File: config.mk
export PLATFORM = asap7
export DESIGN_NAME = write_back_registrada
export DESIGN_NICKNAME = d
export VERILOG_FILES = /design/src/rtl/mips_defs.sv /design/src/rtl/extensor_load.sv /design/src/rtl/write_back_registrada.sv
export SDC_FILE = /design/constraint.sdc
export NUM_CORES = 1
export LEC_CHECK = 0
export ABC_AREA = 1
export ABC_CLOCK_PERIOD_IN_PS = 298
export BUFFER_PORTS_ARGS = -buffer_cell BUFx2_ASAP7_75t_R
export CORE_MARGIN = 2
export CORE_UTILIZATION = 52
export CORNER = TC
export CTS_CLUSTER_DIAMETER = 50
export DETAILED_ROUTE_END_ITERATION = 10
export PLACE_DENSITY = 0.83
export SYNTH_ARGS = -nofsm -noshare
export SYNTH_HDL_FRONTEND = slang
export SYNTH_HIERARCHICAL = 1
export SYNTH_MINIMUM_KEEP_SIZE = 0
export SYNTH_SLANG_ARGS = --single-unit
File: constraint.sdc
# times in ps, capacitances in fF
create_clock -name i_clock -period 298 [get_ports i_clock]
set_clock_uncertainty 10 [all_clocks]
set_input_delay 59.6 -clock i_clock [delete_from_list [all_inputs] [get_ports i_clock]]
set_output_delay 59.6 -clock i_clock [all_outputs]
set_load 2 [all_outputs]
File: src/rtl/mips_defs.sv
// Shared MIPS write-back definitions: source-select and load-type encodings,
// the latched control bundle and the register-index width helper.
package mips_defs;

  localparam logic [1:0] WB_SRC_ALU = 2'b00;
  localparam logic [1:0] WB_SRC_MEM = 2'b01;
  localparam logic [1:0] WB_SRC_PC8 = 2'b10;

  localparam logic [2:0] LOAD_LB  = 3'b000;
  localparam logic [2:0] LOAD_LH  = 3'b001;
  localparam logic [2:0] LOAD_LW  = 3'b011;
  localparam logic [2:0] LOAD_LBU = 3'b100;
  localparam logic [2:0] LOAD_LHU = 3'b101;

  typedef struct packed {
    logic       valid;
    logic       reg_write;
    logic [1:0] memto_reg;
    logic [2:0] tipo_load;
  } wb_ctrl_t;

  // Bits needed to hold 'value' (minimum 1).
  function automatic int clogb2(input int value);
    int v;
    int n;
    v = value;
    n = 0;
    while (v > 0) begin
      n = n + 1;
      v = v >> 1;
    end
    if (n == 0) n = 1;
    return n;
  endfunction

endpackage

File: src/rtl/extensor_load.sv
// Load extension: picks the addressed byte/halfword from the raw memory word
// (little-endian lanes) and sign- or zero-extends it to the datapath width.
module extensor_load
  import mips_defs::*;
#(
  parameter int D = 32
) (
  input  logic [D-1:0] data_raw,
  input  logic [1:0]   offset,
  input  logic [2:0]   tipo_load,
  output logic [D-1:0] data_ext
);

  // Only the low word is addressable by a 2-bit offset.
  logic [3:0][7:0]  bytes;
  logic [1:0][15:0] halves;
  logic [7:0]       byte_sel;
  logic [15:0]      half_sel;

  assign bytes    = data_raw[31:0];
  assign halves   = data_raw[31:0];
  assign byte_sel = bytes[offset];
  assign half_sel = halves[offset[1]];

  always_comb begin
    data_ext = data_raw;
    case (tipo_load)
      LOAD_LB:  data_ext = {{(D-8){byte_sel[7]}}, byte_sel};
      LOAD_LBU: data_ext = {{(D-8){1'b0}}, byte_sel};
      LOAD_LH:  data_ext = {{(D-16){half_sel[15]}}, half_sel};
      LOAD_LHU: data_ext = {{(D-16){1'b0}}, half_sel};
      default:  data_ext = data_raw;
    endcase
  end

endmodule

File: src/rtl/write_back_registrada.sv
// MEM/WB latch plus write-back: load extension, ALU/MEM/PC+8 select,
// r0-guarded write strobe, sticky halt flag and saturating retire counter.
module write_back_registrada
  import mips_defs::*;
#(
  parameter int CANT_REGISTROS      = 32,
  parameter int CANT_BITS_REGISTROS = 32,
  parameter int CANT_BITS_CONTADOR  = 32,
  localparam int RW = clogb2(CANT_REGISTROS - 1),
  localparam int D  = CANT_BITS_REGISTROS,
  localparam int C  = CANT_BITS_CONTADOR
) (
  input  logic          i_clock,
  input  logic          i_reset,
  input  logic          i_enable,
  input  logic          i_valid,
  input  logic [RW-1:0] i_registro_destino,
  input  logic [D-1:0]  i_data_mem,
  input  logic [D-1:0]  i_data_alu,
  input  logic [D-1:0]  i_pc_mas_8,
  input  logic          i_RegWrite,
  input  logic [1:0]    i_MemtoReg,
  input  logic [2:0]    i_tipo_load,
  input  logic          i_halt,
  output logic [RW-1:0] o_registro_destino,
  output logic          o_RegWrite,
  output logic [D-1:0]  o_data_write,
  output logic          o_halt_detected,
  output logic [C-1:0]  o_instr_retiradas,
  output logic          o_led
);

  localparam logic [C-1:0] CNT_ONE = {{(C-1){1'b0}}, 1'b1};

  wb_ctrl_t      ctrl_q;
  logic [RW-1:0] dest_q;
  logic [D-1:0]  mem_q;
  logic [D-1:0]  alu_q;
  logic [D-1:0]  pc8_q;
  logic          halt_q;
  logic [C-1:0]  cnt_q;
  logic [D-1:0]  load_ext;

  always_ff @(posedge i_clock) begin
    if (!i_reset) begin
      ctrl_q <= '0;
      dest_q <= '0;
      mem_q  <= '0;
      alu_q  <= '0;
      pc8_q  <= '0;
      halt_q <= 1'b0;
      cnt_q  <= '0;
    end else if (i_enable) begin
      ctrl_q <= '{valid: i_valid, reg_write: i_RegWrite,
                  memto_reg: i_MemtoReg, tipo_load: i_tipo_load};
      dest_q <= i_registro_destino;
      mem_q  <= i_data_mem;
      alu_q  <= i_data_alu;
      pc8_q  <= i_pc_mas_8;
      // Flag uses the pre-edge value, so the HALT itself still retires.
      if (i_valid && !halt_q && cnt_q != '1) cnt_q <= cnt_q + CNT_ONE;
      if (i_valid && i_halt) halt_q <= 1'b1;
    end
  end

  extensor_load #(.D(D)) u_extensor_load (
    .data_raw  (mem_q),
    .offset    (alu_q[1:0]),
    .tipo_load (ctrl_q.tipo_load),
    .data_ext  (load_ext)
  );

  always_comb begin
    o_data_write = alu_q;
    case (ctrl_q.memto_reg)
      WB_SRC_MEM: o_data_write = load_ext;
      WB_SRC_PC8: o_data_write = pc8_q;
      default:    o_data_write = alu_q;
    endcase
  end

  assign o_registro_destino = dest_q;
  assign o_RegWrite         = ctrl_q.reg_write & ctrl_q.valid & (dest_q != '0);
  assign o_halt_detected    = halt_q;
  assign o_led              = halt_q;
  assign o_instr_retiradas  = cnt_q;

endmodule
==> results of run 1 <==
==> worst max-delay path, stage by stage (launching register included) <==
cell      delay, ps
DFFHQNx1         53
INVx2            18
INVx2            14
NAND2x1          13
AOI21x1          15
OAI21x1          34
BUFx10           39
NAND3x2          10
AND3x1           19
AO221x1          32
BUFx3            21
==> metrics by stage <==
stage	worst slack, ps	util (%)	instances	power (µW)
finish	-132	68.5	1537	1550
global route	-143	68.5	1537	1590
CTS	-129	67.0	1495	1550
detailed placement	-40.7	60.4	1348	922
global placement	-35.7	60.4	1348	920
floorplan	-32.0	-	1045	848
==> synthesized netlist by cell type, types with 2 or more instances <==
cell,count,share of area (%)
AND2x4,2,0.23
NAND3x1,10,1.3
XOR2x2,3,0.38
BUFx12f,4,0.83
AND2x2,33,2.3
AO21x1,13,0.90
OA21x2,221,18
AO221x1,32,3.7
AOI21x1,36,3.3
AOI22x1,8,0.92
BUFx2,59,3.4
NAND2x2,12,1.4
OAI21x1,45,4.1
AND3x1,37,2.6
OR3x1,3,0.21
DFFHQNx1,141,32
INVx2,5,0.23
NOR2x1,68,4.7
NOR3x1,11,1.4
NOR2x2,13,1.5
NAND2x1,103,7.1
NAND3x2,11,2.5
BUFx6f,5,0.57
INVx1,162,5.6
==> layer usage <==
metal	part of all wire, %	global-route usage, %	wire length [µm]
M4	9.5	3.31	322
M5	5.4	3.31	181
M3	52	22.7	1750
M2	33	20.1	1130
M7	0	0	0
M6	0	0	0
==> logic make-up (layout without fill, tap and decap cells) <==
family | after synthesis | in the layout | synth area share, %
compound gates | 356 | 356 | 30.8
simple gates | 307 | 307 | 25.5
buf+inv | 237 | 615 | 10.8
flops | 141 | 141 | 32.4
xor+xnor | 4 | 4 | 0.506
==> how the worst max path moves through the flow <==
stage	start	endpoint	slack, ps
global placement	alu_q[0]	o_data_write[30]	-36
floorplan	alu_q[1]	o_data_write[16]	-32
CTS	alu_q[0]	o_data_write[18]	-129
detailed placement	alu_q[0]	o_data_write[30]	-41
global route	alu_q[0]	o_data_write[17]	-143
finish	alu_q[0]	o_data_write[18]	-132
==> cell type report <==
type	count	area (µm²)	area share (%)
Sequential cell	141	41.1	25.1
Tap cell	114	3.32	2.03
Multi-Input combinational cell	667	72.3	44.1
Timing Repair Buffer	415	32.8	20.0
Inverter	168	7.63	4.65
Clock buffer	19	4.24	2.59
Clock inverter	13	2.43	1.49
==> state kept, by name, indices dropped and copies added (netlist names) <==
name,flops
alu_q,32
mem_q,32
o_instr_retiradas,32
pc8_q,32
ctrl_q,7
o_registro_destino,5
o_halt_detected,1
==> power groups by stage <==
| stage | clock, µW | combinational, µW | sequential (µW) |
|---|---|---|---|
| 2_1_floorplan | 0 | 231 | 617 |
| 3_3_place_gp | 0 | 302 | 618 |
| 3_5_place_dp | 0 | 304 | 618 |
| 4_1_cts | 606 | 339 | 601 |
| 5_1_grt | 622 | 364 | 601 |
| 6_report | 604 | 350 | 600 |
==> timing repair <==
item,4_1_cts,5_1_grt
resized for setup,37,8
gates cloned,1,0
hold buffers,111,33
setup buffers,4,10
endpoints found under the setup margin,35,52
hold endpoints to repair,107,33
pin swaps,13,5
==> results.ini, run 1 <==
[outcome]
outcome=finished, violations left
failed_checks=negative setup slack

[cells_and_area]
final_common_cell=BUFx2
n_antenna_cell=0
fin_area_um2=164
fin_nets=1522
final_cell_mix=BUFx2, OA21x2, INVx1
nFillCells=1112
final_layout_size_suffix_gt1_share_pct=53.9
area_growth_pct=29.3

[worst_setup_path]
crit_type=register to primary output
arrival_ps=360
reg2regPathDepth=9
r2r_end=o_instr_retiradas[9]
regToRegSetupSlack_ps=9
timing.rr.start=o_instr_retiradas[4]
cp-start-kind=register
cp_max_fo=7
critPathRequiredTime_ps=228
cp-end-kind=primary output

[pwr]
p_seq_share_pct=38.6
p_leak_uw=0.152
swShare_pct=29.2
switchingPower_uw=453
p_clk_share_pct=38.8
internal-power_uw=1100
powerDensity_mw_per_mm2=9490
pwr-share-comb_pct=22.5
ir_drop_v=0.00419

[grt]
globalRouteTotalUtil_pct=10.2
grt_max_degree=70
grt_pass1_vias=9914
grt_overflow_total=0
grt_first_pass_wirelength_um=5140

[drt]
drc_errors=0
ant_nets=0
vias=10614
drt_iter0_markers=252
first_pass_iters=4
wire_per_inst_um=2.20
wl_um=3380
viasPerCell=6.91

[yosys]
synth-async-reset-ratio_pct=0
yosysWarnings=33
ys_ff_latch=141
ys_seq_area_share_pct=32.4
avgSynthCellArea_um2=0.121
synth_nets=1157
syn-cell-area_um2=127
synth-main-ff-cell=DFFHQNx1
synth_cell_types=32
syn_inst=1045

[place]
gp_congestion=0.597
dpl_cell_area_um2=145
place_hpwl_um=2460
portBuffers=183

[die]
ioPinCount=184
core.rowCount=57
chipHeight_um=19.6
start_util_pct=53.0
core_area_um2=239
chipWidth_um=19.6
die_area_um2=385

[sta]
max_freq_ghz=2.33
worst_pin_slew_ps=180
finalSetupViolCount=33
period_needed_ps=430
period_share_pct=144
maxSlewHeadroom_pct=43.7
rsz0062_at_grt=true
fin_ws_ps=-132
hold_viol=0
whs_ps=2.99
maxSlewViolCount=0
setup_tns_ps=-3930

[hold_path]
whs_path_depth=3
worstHoldStart=i_halt
min_to=o_halt_detected
hold_path.class=input port to register

[clock_tree]
tritoncts=built
cts_buffers=17
htree_levels=4
cts_root_buffer=BUFx4
cts.sink_count=141
clock_latency_ps=85
clk_pin_slew_worst_paths_ps=18
cts.path.max_buffers=2

[flow_run]
maxCapViolCount=0

Note: power is estimated with default switching activity, not from simulation.
==> run 2: changes to the inputs <==
--- a/constraint.sdc
+++ b/constraint.sdc
@@ -3,4 +3,4 @@
 set_clock_uncertainty 10 [all_clocks]
 set_input_delay 59.6 -clock i_clock [delete_from_list [all_inputs] [get_ports i_clock]]
 set_output_delay 59.6 -clock i_clock [all_outputs]
-set_load 2 [all_outputs]
+set_load 5 [all_outputs]
==> run 2 against run 1 <==
Net effect: the run still ends with negative setup slack unresolved; sequential share of layout area shrank 1.2 points; highest routed layer unchanged; non-clock buffer count grew 51; setup slack lost 14 ps; core utilization grew 3.3 points; combinational power grew 18%; critical path depth is the same; count of clock-buffer cells in the layout is the same.
==> results.ini, run 2 (synthesis gave the netlist of run 1 again) <==
[pwr]
p_total_uw=1650
powerDensity_mw_per_mm2=9620
p_leak_uw=0.164
ir_drop_v=0.00537

[grt]
grt_first_pass_wirelength_um=5260
globalRouteTotalUtil_pct=10.6
grt_pass1_vias=10167
grt_max_degree=40
grt_overflow_total=0

[place]
portBuffers=183
pre_cts_slack_ps=-47.6
place_inst=1355
place_hpwl_um=2450
gp_congestion=0.584

[hold_path]
hold_path.class=input port to register
whs_path_depth=3
min_to=mem_q[7]
worstHoldStart=i_data_mem[7]

[sta]
hold_viol=0
fin_ws_ps=-146
finalSetupViolCount=33
maxSlewViolCount=0
rsz0062_at_grt=true
maxSlewHeadroom_pct=68.5
worst_pin_slew_ps=101
period_share_pct=149
max_freq_ghz=2.25
period_needed_ps=444

[clock_tree]
cts.sink_count=141
cts_buffers=17
htree_levels=4
cts_root_buffer=BUFx4
cts.path.max_buffers=2
clk_pin_slew_worst_paths_ps=19
clock_latency_ps=87
tritoncts=built

[worst_setup_path]
critPathRequiredTime_ps=228
regToRegSetupSlack_ps=2
arrival_ps=374
cp-end-kind=primary output
timing.rr.start=o_instr_retiradas[1]
cp-start-kind=register
reg2regPathDepth=8
crit_type=register to primary output
cp_max_fo=9
crit_start=alu_q[0]
r2r_end=o_instr_retiradas[5]

[drt]
wire_per_inst_um=2.26
vias=11048
drc_errors=0
wl_um=3590
wl_m4_um=424
first_pass_iters=4
viasPerCell=6.96
wl_m3_um=1820
drt_iter0_markers=278
wl_m2_um=1150
ant_nets=0

[cells_and_area]
nFillCells=1022
area_growth_pct=35.4
final_layout_size_suffix_gt1_share_pct=57.8
instances_no_fill=1588
fin_nets=1573
final_common_cell=BUFx2
final_cell_mix=BUFx2, OA21x2, INVx1
n_antenna_cell=0

[die]
core.rowCount=57
core_area_um2=239
chipWidth_um=19.6
start_util_pct=53.0
chipHeight_um=19.6
ioPinCount=184
die_area_um2=385

[outcome]
failed_checks=negative setup slack
outcome=finished, violations left

[flow_run]
maxCapViolCount=0

[run 2: final cells by class]
| cell class | instances | area [µm²] | share of cell area [%] |
|---|---|---|---|
| Tap cell | 114 | 3.32 | 1.94 |
| Clock buffer | 19 | 4.24 | 2.47 |
| Inverter | 168 | 7.74 | 4.51 |
| Multi-Input combinational cell | 667 | 72.7 | 42.3 |
| Clock inverter | 13 | 3.35 | 1.95 |
| Sequential cell | 141 | 41.1 | 23.9 |
| Timing Repair Buffer | 466 | 39.2 | 22.8 |
[run 2: per-stage QoR]
stage	setup TNS, ps	instance area [µm²]	utilization, %	hold WS [ps]
final	-4465	172	71.7	3.38
after global routing	-4739	172	71.7	-0.155
after detailed placement	-1386	146	61.1	48.9
after global placement	-1312	146	61.1	48.5
after floorplan	-1007	127	-	46.6
after CTS	-4237	167	69.7	0.0167
[run 2: report_power, final]
group	total, µW	switching [µW]	internal (µW)
Combinational	414	201	212
Clock	638	297	340
Sequential	600	10.7	589
Total	1650	509	1140
[run 2: how the worst max path moves through the flow]
stage | slack (ps) | to | depth (start not counted)
floorplan | -42 | o_data_write[16] | 10
global placement | -46 | o_data_write[31] | 10
detailed placement | -48 | o_data_write[31] | 10
CTS | -141 | o_data_write[24] | 10
global route | -153 | o_data_write[22] | 10
finish | -146 | o_data_write[27] | 10
[run 2: what timing repair did]
item | in CTS | in global routing
cloned | 0 | 2
resized for setup | 100 | 18
hold buffers | 141 | 43
setup buffers | 2 | 14
endpoints found under the setup margin | 38 | 48
hold endpoints to repair | 108 | 43
pin swaps | 3 | 8
[run 2: per-layer routing]
metal	up-vias	track usage (%)	part of all wire, %
M7	-	0	0
M6	0	0	0
M5	0	3.16	5.3
M4	166	4.01	12
M3	852	22.4	51
M2	5791	21.6	32
M1	4239	-	-
[run 2: critical path, stage by stage, from the launching register on]
cell      delay, ps
DFFHQNx1         54
INVx2            20
INVx2            15
NAND2x1          16
AOI21x1          17
OAI21x1          30
BUFx6f           37
NAND3x2          11
AND3x1           20
AO221x2          39
BUFx6f           22
==> run 3: changes to the inputs <==
--- a/config.mk
+++ b/config.mk
@@ -6,14 +6,14 @@
 export NUM_CORES = 1
 export LEC_CHECK = 0
 export ABC_AREA = 1
-export ABC_CLOCK_PERIOD_IN_PS = 298
+export ABC_CLOCK_PERIOD_IN_PS = 510
 export BUFFER_PORTS_ARGS = -buffer_cell BUFx2_ASAP7_75t_R
 export CORE_MARGIN = 2
-export CORE_UTILIZATION = 52
+export CORE_UTILIZATION = 50
 export CORNER = TC
 export CTS_CLUSTER_DIAMETER = 50
 export DETAILED_ROUTE_END_ITERATION = 10
-export PLACE_DENSITY = 0.83
+export PLACE_DENSITY = 0.78
 export SYNTH_ARGS = -nofsm -noshare
 export SYNTH_HDL_FRONTEND = slang
 export SYNTH_HIERARCHICAL = 1
==> constraint.sdc (replaced) <==
# times in ps, capacitances in fF
create_clock -name i_clock -period 510 [get_ports i_clock]
set_clock_uncertainty 10 [all_clocks]
set_input_delay 102 -clock i_clock [delete_from_list [all_inputs] [get_ports i_clock]]
set_output_delay 102 -clock i_clock [all_outputs]
set_load 5 [all_outputs]
==> run 3 against run 2 <==
Net effect: the flow now finishes without violations; hold slack improved by 25 ps; global-route usage decreased by 1.2 points; cell area decreased by 14%; sequential cell count unchanged; wire length is 14% lower; non-clock buffer count decreased by 258; via count down 14%; power shrank 43%; critical endpoint is now o_data_write[24]; core utilization down 12 points; critical path type unchanged; sequential power shrank 41%; critical path depth did not move.
==> results.ini, run 3 (synthesis gave the netlist of run 1 again) <==
[cells_and_area]
final_cell_mix=OA21x2, BUFx2, INVx1
area_growth_pct=15.9
nFillCells=1286
fin_area_um2=147
n_antenna_cell=0
fin_nets=1316
final_common_cell=OA21x2
multi_input_area_um2=72.0
final_layout_size_suffix_gt1_share_pct=45.1
final-seq-area_um2=41.1
instances_no_fill=1332

[sta]
finalSetupViolCount=0
period_needed_ps=494
worst_pin_slew_ps=208
hold_viol=0
maxSlewViolCount=0
maxSlewHeadroom_pct=35.0
rsz0062_at_grt=false
period_share_pct=96.9
setup_tns_ps=0
fin_ws_ps=15.7
max_freq_ghz=2.02

[place]
portBuffers=183
dpl_cell_area_um2=139
place_inst=1292
gp_congestion=0.578
pre_cts_slack_ps=70.6
place_hpwl_um=2310

[worst_setup_path]
critPathRequiredTime_ps=398
cp_max_fo=16
arrival_ps=382
slowest_stage=DFFHQNx1
cp-start-kind=register
crit_chain=INVx2 > INVx4 > NAND2x1 > AOI21x1 > NAND2x2 > BUFx10 > NAND3x1 > AND3x1 > AO221x1 > BUFx2
critical_path_buf_inv_count=4
crit_type=register to primary output
crit_family=buffers and inverters
slowest_delay_ps=54
cp-end-kind=primary output

[drt]
wl_m2_um=1080
first_pass_iters=4
wl_m4_um=387
ant_nets=0
wire_per_inst_um=2.32
drc_errors=0
drt_iter0_markers=198
top_layer=M5
vias=9534
viasPerCell=7.16
wl_m3_um=1440
wl_um=3100

[hold_path]
hold_path.class=input port to register

[pwr]
p_seq_share_pct=37.7
p_clk_share_pct=42.4
p_leak_uw=0.131
p_total_uw=933
pwr-share-comb_pct=19.9
swShare_pct=26.9
ir_drop_v=0.00226
powerDensity_mw_per_mm2=6350
internal-power_uw=682
switchingPower_uw=251

[flow_run]
maxCapViolCount=0

[clock_tree]
htree_levels=4
cts_root_buffer=BUFx4
clock_latency_ps=85
tritoncts=built
holdBufCountCts=0
cts.path.max_buffers=2
cts_buffers=17
cts.sink_count=141
clk_pin_slew_worst_paths_ps=17

[grt]
grt_first_pass_wirelength_um=4700
grt_max_degree=109
grt_overflow_total=0
grt_pass1_vias=8816
globalRouteTotalUtil_pct=9.33

[die]
chipHeight_um=19.9
core.rowCount=58
die_area_um2=397
start_util_pct=51.2
core_area_um2=248
ioPinCount=184
chipWidth_um=19.9

[outcome]
outcome=completed

run 3: cell count changes in the layout (fill, tap and decap cells not counted), sizes merged:
cell,previous run,this run
CKINVDC,8,1
BUF,485,232
INV,173,175
run 3: timing repair:
action / in CTS / in global routing
cloned: 0 / 1
gates resized for setup: 2 / 3
setup buffers: 3 / 5
pin swaps: 2 / 1
endpoints found under the setup margin: 27 / 23
run 3: power groups by stage:
| stage | logic [µW] | clock network, µW | registers [µW] |
|---|---|---|---|
| 6_report | 186 | 396 | 352 |
| 5_1_grt | 193 | 409 | 352 |
| 4_1_cts | 184 | 398 | 352 |
| 3_5_place_dp | 182 | 0 | 362 |
| 3_3_place_gp | 182 | 0 | 362 |
| 2_1_floorplan | 147 | 0 | 361 |
run 3: final cells by class:
cell class | instances | share of cell area [%]
Tap cell | 116 | 2.30
Sequential cell | 141 | 28.0
Inverter | 168 | 5.15
Timing Repair Buffer | 208 | 10.9
Clock buffer | 24 | 4.00
Clock inverter | 7 | 0.566
Timing Repair inverter | 1 | 0.0397
Multi-Input combinational cell | 667 | 49.0
run 3: worst paths after layout:
kind	from	end	slack, ps	cells after the start
worst max-delay path	alu_q[1]	o_data_write[24]	16	10
worst min-delay path	i_data_mem[24]	mem_q[24]	29	2
worst max register to register	o_instr_retiradas[0]	o_instr_retiradas[17]	146	8
worst min register to register	o_instr_retiradas[2]	o_instr_retiradas[2]	49	1
run 3: through the flow:
stage | hold slack, ps | util (%)
final | 28.7 | 59.3
after global placement | 48.8 | 56.2
after CTS | 25.6 | 59.1
after global routing | 22.3 | 59.3
after detailed placement | 49.5 | 56.2
after floorplan | 46.6 | -
run 3: layer usage:
layer,vias up,global-route usage (%)
M7,-,0
M6,0,0
M5,0,3.62
M4,136,5.05
M3,603,18.1
M2,5070,19.1
M1,3725,-
